===== src/rtl/lut4_init_extractor_if.sv =====
// Result handshake between a LUT truth-table reader and its client.
// The client (master) requests sweeps and accepts results; the extractor is the slave.
interface lut4_init_extractor_if;
    logic        start;
    logic        busy;
    logic [15:0] init;
    logic        out_valid;
    logic        out_ready;

    modport master (
        output start,
        output out_ready,
        input  busy,
        input  init,
        input  out_valid
    );

    modport slave (
        input  start,
        input  out_ready,
        output busy,
        output init,
        output out_valid
    );
endinterface


===== src/rtl/lut4_init_extractor.sv =====
// Walks a 4-input LUT through all 16 input codes, samples its output after SETTLE
// cycles per code and returns the assembled INIT mask. SETTLE must be 1..15.
module lut4_init_extractor #(
    parameter int SETTLE = 1
) (
    input  logic                        clk,
    input  logic                        rst,
    lut4_init_extractor_if.slave        hs,
    output logic [3:0]                  lut_i,
    input  logic                        lut_o
);

    typedef enum logic [1:0] {
        IDLE  = 2'd0,
        SWEEP = 2'd1,
        HOLD  = 2'd2
    } state_t;

    localparam logic [3:0] SETTLE_LOAD = 4'(SETTLE - 1);

    state_t      state_reg, state_next;
    logic [3:0]  idx_reg, idx_next;
    logic [3:0]  cnt_reg, cnt_next;
    logic [15:0] init_reg, init_next;
    logic        valid_reg, valid_next;
    logic        busy_reg, busy_next;
    logic [15:0] bit_sel;

    // One-hot select of the mask bit that belongs to the current input code.
    for (genvar gi = 0; gi < 16; gi++) begin : g_sel
        assign bit_sel[gi] = (idx_reg == 4'(gi));
    end

    always_ff @(posedge clk or posedge rst) begin
        if (rst) begin
            state_reg <= IDLE;
            idx_reg   <= 4'h0;
            cnt_reg   <= 4'h0;
            init_reg  <= 16'h0000;
            valid_reg <= 1'b0;
            busy_reg  <= 1'b0;
        end else begin
            state_reg <= state_next;
            idx_reg   <= idx_next;
            cnt_reg   <= cnt_next;
            init_reg  <= init_next;
            valid_reg <= valid_next;
            busy_reg  <= busy_next;
        end
    end

    always_comb begin
        state_next = state_reg;
        idx_next   = idx_reg;
        cnt_next   = cnt_reg;
        init_next  = init_reg;
        valid_next = valid_reg;
        busy_next  = busy_reg;

        case (state_reg)
            IDLE: begin
                if (hs.start) begin
                    state_next = SWEEP;
                    idx_next   = 4'h0;
                    cnt_next   = SETTLE_LOAD;
                    init_next  = 16'h0000;
                    busy_next  = 1'b1;
                end
            end
            SWEEP: begin
                if (cnt_reg != 4'h0) begin
                    cnt_next = cnt_reg - 4'd1;
                end else begin
                    init_next = (init_reg & ~bit_sel) | ({16{lut_o}} & bit_sel);
                    if (idx_reg != 4'hF) begin
                        idx_next = idx_reg + 4'd1;
                        cnt_next = SETTLE_LOAD;
                    end else begin
                        // lut_i parks at 4'hF until the next sweep restarts it.
                        state_next = HOLD;
                        valid_next = 1'b1;
                        busy_next  = 1'b0;
                    end
                end
            end
            HOLD: begin
                if (hs.out_ready) begin
                    state_next = IDLE;
                    valid_next = 1'b0;
                end
            end
            default: begin
                state_next = IDLE;
                valid_next = 1'b0;
                busy_next  = 1'b0;
            end
        endcase
    end

    assign lut_i        = idx_reg;
    assign hs.init      = init_reg;
    assign hs.out_valid = valid_reg;
    assign hs.busy      = busy_reg;

endmodule


===== src/flat_wrapper.sv =====
// flat-port wrapper written by rule: the top's interface ports become plain ports
module lut4_init_extractor_flat 
#(
    parameter int SETTLE = 1
)
  (clk, rst, lut_i, lut_o, hs_start, hs_out_ready, hs_busy, hs_init, hs_out_valid);
  lut4_init_extractor_if hs_i ();
  input  logic clk;
  input  logic rst;
  output logic [3:0] lut_i;
  input  logic lut_o;
  input wire logic [$bits(hs_i.start)-1:0] hs_start;
  input wire logic [$bits(hs_i.out_ready)-1:0] hs_out_ready;
  output wire logic [$bits(hs_i.busy)-1:0] hs_busy;
  output wire logic [$bits(hs_i.init)-1:0] hs_init;
  output wire logic [$bits(hs_i.out_valid)-1:0] hs_out_valid;
  assign hs_i.start = hs_start;
  assign hs_i.out_ready = hs_out_ready;
  assign hs_busy = hs_i.busy;
  assign hs_init = hs_i.init;
  assign hs_out_valid = hs_i.out_valid;
  lut4_init_extractor #(.SETTLE(SETTLE)) u_core (.clk(clk), .rst(rst), .hs(hs_i), .lut_i(lut_i), .lut_o(lut_o));
endmodule

===== config.mk =====
export PLATFORM = asap7
export DESIGN_NAME = lut4_init_extractor_flat
export DESIGN_NICKNAME = d
export VERILOG_FILES = /design/src/rtl/lut4_init_extractor_if.sv /design/src/rtl/lut4_init_extractor.sv /design/src/flat_wrapper.sv
export SDC_FILE = /design/constraint.sdc
export NUM_CORES = 1
export LEC_CHECK = 0
export BUFFER_PORTS_ARGS = -buffer_cell BUFx2_ASAP7_75t_R
export CORE_ASPECT_RATIO = 1.4
export CORE_UTILIZATION = 35
export CORNER = WC
export CTS_CLUSTER_DIAMETER = 8
export CTS_CLUSTER_SIZE = 14
export DETAILED_ROUTE_END_ITERATION = 6
export PLACE_DENSITY = 0.63
export SLEW_MARGIN = 5
export SYNTH_ARGS = -nofsm -noshare
export SYNTH_HDL_FRONTEND = slang
export SYNTH_SLANG_ARGS = --single-unit
export TNS_END_PERCENT = 10

===== constraint.sdc =====
# times in ps, capacitances in fF
create_clock -name clk -period 1010 [get_ports clk]
set_input_delay 0 -clock clk [delete_from_list [all_inputs] [get_ports clk]]
set_output_delay 0 -clock clk [all_outputs]
set_load 1 [all_outputs]

# Word level (Yosys, flattened, before mapping)
# Cells that the tools add are included.
# classes
addsub	2
bitwise	6
muxes	23
n_eq_ne	24
n_reduce_logical	10
# ops
op	n
$and A16 B16 Y16	2
$eq A4 B4 Y1 const B	8
$mux W16	2
$pmux W16 S2	1
$mux W4	5
$eq A4 B3 Y1 const B	4
$not A16 Y16	1
$or A16 B16 Y16	1
$pmux W4 S2	2
$reduce_and A4 Y1	4
$eq A4 B2 Y1 const B	2
$mux W2	4
$ne A2 B2 Y1 const B	4
$mux W1	6
$pmux W1 S3	2
$pmux W2 S3	1
$reduce_and A3 Y1	2
$add A4 B1 Y4 const B	1
$eq A4 B1 Y1 const B	1
$logic_not A4 Y1	1
$ne A4 B4 Y1 const B	1
$reduce_bool A4 Y1	1
$sub A4 B1 Y4 const B	1
$ne A3 B1 Y1 const B	1
6 further kinds	7
# word_totals
out_inout_bits	22
input_bits	5
wordCells	71
ff_bits	28

# Depth between registers and ports, before layout
# depth
depth_word	6
ltp_mapped	6
ltp_nobuf	4

# Worst setup path before layout
# Ideal clock, no wire load.
# synth_path
kind	register to register
start	register u_core.cnt_reg[1]
end	register u_core.init_reg[5], in the netlist u_core.hs.init[5]
path_stages_with_launch	6
setup_ps	40.5
required_ps	969.5
n_path_buf	1
slack_ps	617.0
arrival_time_ps	352.6
synth_period_minus_slack_ps	393.0
path_cell_list	DFFASRHQNx1 -> AND4x2 -> OR3x2 -> BUFx6f -> OA211x2 -> OAI22x1
# synth_via
elab_chain_len	3
# synth_lines
element	line	text
start: declaration	lut4_init_extractor.sv:23	logic [3:0] cnt_reg, cnt_next;
start signal: assignment	lut4_init_extractor.sv:45	cnt_reg <= cnt_next;
$reduce_bool A4 Y1	lut4_init_extractor.sv:71	if (cnt_reg != 4'h0) begin
$ne A2 B2 Y1 (no line)	-	
$reduce_and A3 Y1 (no line)	-	
end signal: assignment	lut4_init_extractor.sv:46	init_reg <= init_next;
end: declaration	lut4_init_extractor.sv:24	logic [15:0] init_reg, init_next;
# Every way passes these cells.
# A chain may end at the register's enable or synchronous reset.

# Worst setup path after layout
# layout_path
start	register u_core.cnt_reg[0]
end	register u_core.init_reg[8], in the netlist u_core.hs.init[8]
# The elaborated chain is that of the path after synthesis.

==> flow_summary.yaml <==
hold_path:
  worstHoldPathType: "input pin to async pin"
drt:
  routed.top_layer: "M5"
  detailed_router_iteration_count_before_antenna_repair: 3
  routed_wl_microns: 484
  wirelength_m2_microns: 166
  dr_total_vias: 1816
  vias_per_cell: 6.09
  m3_length_microns: 269
  wl_per_cell_microns: 1.62
  m4RoutedLength_microns: 28
  drc: 0
  dr.first_iter.drc_count: 71
  detail-route-antenna-nets: 0
finish:
  fillers: 396
  insertedDiodeCount: 0
  post_layout_nonfiller_instances: 298
  drive_gt1_share_pct: 33.2
  areaGrowthSynthToFinish_pct: 21.5
  final_net_count: 232
  max_ffs_per_register: 16
synthesis:
  synth-xor-area-share_pct: 0
  synthTopCellsByCount: "28 x DFFASRHQNx1_ASAP7_75t_R, 27 x INVx1_ASAP7_75t_R, 18 x OAI22x1_ASAP7_75t_R"
  synthDistinctLibCells: 28
  netlist_area_sq_um: 24.4
  ys.flop_type: "DFFASRHQNx1_ASAP7_75t_R"
  netlist.top_cell.by_area: "DFFASRHQNx1_ASAP7_75t_R"
  synthCells: 169
  seq_area_frac_synth_pct: 43.6
  yosys.area_share.adder_pct: 0
  ys_async_sr_fraction_pct: 100
  synth.most_common_cell: "DFFASRHQNx1_ASAP7_75t_R"
  compound_gate_portion_of_the_synthesized_area_pct: 27.4
  synth_top_area_share_pct: 43.6
  synth.ff_latch_count: 28
  dominant_combinational_cell_family_by_area_after_synthesis: "compound AO/OA/AOI/OAI gates"
  synth_area_leaders: "DFFASRHQNx1_ASAP7_75t_R 44%, OAI22x1_ASAP7_75t_R 11%, OA211x2_ASAP7_75t_R 8.1%, INVx1_ASAP7_75t_R 4.8%, NAND2x1_ASAP7_75t_R 3.6%"
  average_cell_area_after_synthesis_sq_um: 0.144
  synth_simple_gate_area_share_pct: 18.8
  yosysWarnings: 1
worst_setup_path:
  critical_path_buf_inv_count: 0
  reg2reg_from: "u_core.cnt_reg[0]"
  worstReg2RegEnd: "u_core.hs.init[8]"
  kind_of_cell_adding_the_most_delay_to_the_critical_path: "simple AND/OR/NAND/NOR gates"
  worstPathCellList: "NAND3x2 -> OR4x1 -> OR4x2 -> OAI22x1"
  timing_worst_setup_path_type: "register to register"
  cp-startpoint: "u_core.cnt_reg[0]"
  worst-endpoint-arrival_ps: 515
  r2r_cells: 4
  end_kind: "register"
  critPathLaunchType: "register"
  largest_fanout_on_the_critical_path: 16
  timing.reg2reg.setup_slack_ps: 542
  critical_path_required_ps: 1057
  timing.critical_path.slowest_cell_delay_ps: 151
  slowest_stage: "DFFASRHQNx1_ASAP7_75t_R"
global_routing:
  grt_first_pass_wirelength_microns: 791
  gr_usage_total_pct: 5.85
  total_grt_overflow: 0
  first_global_vias: 1674
  grt_max_degree: 29
place:
  portBuffers: 26
  gp_congestion: 0.497
  detailed_place_hpwl_microns: 363
  dp_cells: 283
  pre_cts_ws_ps: 557
timing:
  fmaxAchievable_mhz: 2140
  timing.clock.skew_ps: 8.91
  fin_setup_tns_ps: 0
  setup_violations: 0
  grt_setup_unrepaired: "no"
  final-max-slew-violation-count: 0
  final_critical_path_setup_slack_ps: 542
  final-hold-violation-count: 0
  tightest_slew_ps: 187
  finalWorstPathRequiredPeriod_ps: 468
  fin_crit_sh_pct: 46.3
  relSlewSlack_pct: 41.4
clock_network:
  cts_tree: "built"
  clkTransAtPathRegs_ps: 75
  clkSinkCount: 28
  cts_resized: 0
  clk_latency_ps: 78
  cts-root-buf: "BUFx2_ASAP7_75t_R"
  buffers_from_clock_root_to_sink_at_most: 2
  cts_inserted_buffers: 3
  cts_htree_levels: 1
floorplanning:
  initial_standard_cell_utilization_of_the_core_pct: 35.7
  floorplan.rows: 36
  io-pin-count: 27
  die_w_microns: 9.05
  coreArea_sq_um: 68.2
  die_h_microns: 11.9
  die_area_sq_um: 107
power:
  power_leakage_uw: 0.293
  power.density_nw_per_um2: 3660
  irDropWorstVdd_mv: 0.935
job:
  timing.max_cap.violations: 0
status:
  status: "completed"
## routing by layer
metal / vias up / GRT usage [%]
M7: - / 0
M6: 0 / 0
M5: 0 / 2.44
M4: 20 / 1.27
M3: 68 / 13.1
M2: 1037 / 11.5
M1: 691 / -
## power breakdown
group	internal [uW]	switching, uW	leakage, uW
sequential	28.5	11.5	0.0578
clock	5.03	7.70	0.00613
combinational	26.8	28.7	0.229
total	60.3	47.9	0.293
## cell families (layout without fill, tap and decap cells)
kind of cell,after synthesis,in the layout
compound gates,53,53
simple gates,47,47
buf+inv,40,70
flops,28,28
other cells,1,28
## how the worst max path moves through the flow
| stage | cells after the start | end | slack [ps] |
|---|---|---|---|
| 2_1_floorplan | 5 | u_core.hs.init[5] | 617 |
| 3_3_place_gp | 4 | u_core.hs.init[8] | 564 |
| 3_5_place_dp | 4 | u_core.hs.init[8] | 557 |
| 4_1_cts | 4 | u_core.hs.init[8] | 547 |
| 5_1_grt | 4 | u_core.hs.init[8] | 531 |
| 6_report | 4 | u_core.hs.init[8] | 542 |
## through the flow
| stage | util (%) | power [uW] | hold slack [ps] | area (sq um) |
|---|---|---|---|---|
| 6_report | 43.4 | 108 | 2.68 | 29.6 |
| 2_1_floorplan | - | 90.1 | 11.4 | 25.5 |
| 3_5_place_dp | 41.6 | 95.5 | 41.6 | 28.4 |
| 4_1_cts | 43.4 | 109 | 3.63 | 29.6 |
| 5_1_grt | 43.4 | 113 | 5.41 | 29.6 |
| 3_3_place_gp | 41.6 | 95.4 | 41.0 | 28.4 |
## worst register-to-register path, delay by kind of cell, from the launching register on
family / cells / stage delay [ps]
AND/OR/NAND/NOR: 3 / 258
flip-flops: 1 / 151
AO/OA/AOI/OAI: 1 / 27
## cells in the final DEF, fill, tap and decap left out, drive strengths merged
master | Yosys | final
AOI21 | 4 | 4
INV | 28 | 28
NAND3 | 1 | 1
OA211 | 17 | 17
NOR2 | 3 | 3
AO221 | 1 | 1
OR2 | 1 | 1
OR4 | 5 | 5
BUF | 12 | 42
OR3 | 4 | 4
AND4 | 9 | 9
DFFASRHQN | 28 | 28
OA21 | 3 | 3
OA31 | 1 | 1
OAI22 | 18 | 18
AO21 | 4 | 4
AND3 | 9 | 9
TIEHI | 1 | 28
OAI21 | 1 | 1
NAND2 | 10 | 10
AO32 | 4 | 4
AND2 | 5 | 5
## timing repair
item                                    4_1_cts  5_1_grt
setup buffers                                 0        0
endpoints found under the setup margin        0        0
hold endpoints to repair                     41        0
hold buffers                                 11        0
## cell type report
cell class	instances	area, sq um	area share [%]
Tie cell	28	1.22	4.14
Multi-Input combinational cell	100	11.3	38.0
Tap cell	72	2.10	7.09
Inverter	28	1.24	4.19
Sequential cell	28	10.6	35.9
Timing Repair Buffer	38	2.77	9.36
Clock buffer	4	0.394	1.33
Note: power is estimated with default switching activity, not from simulation.
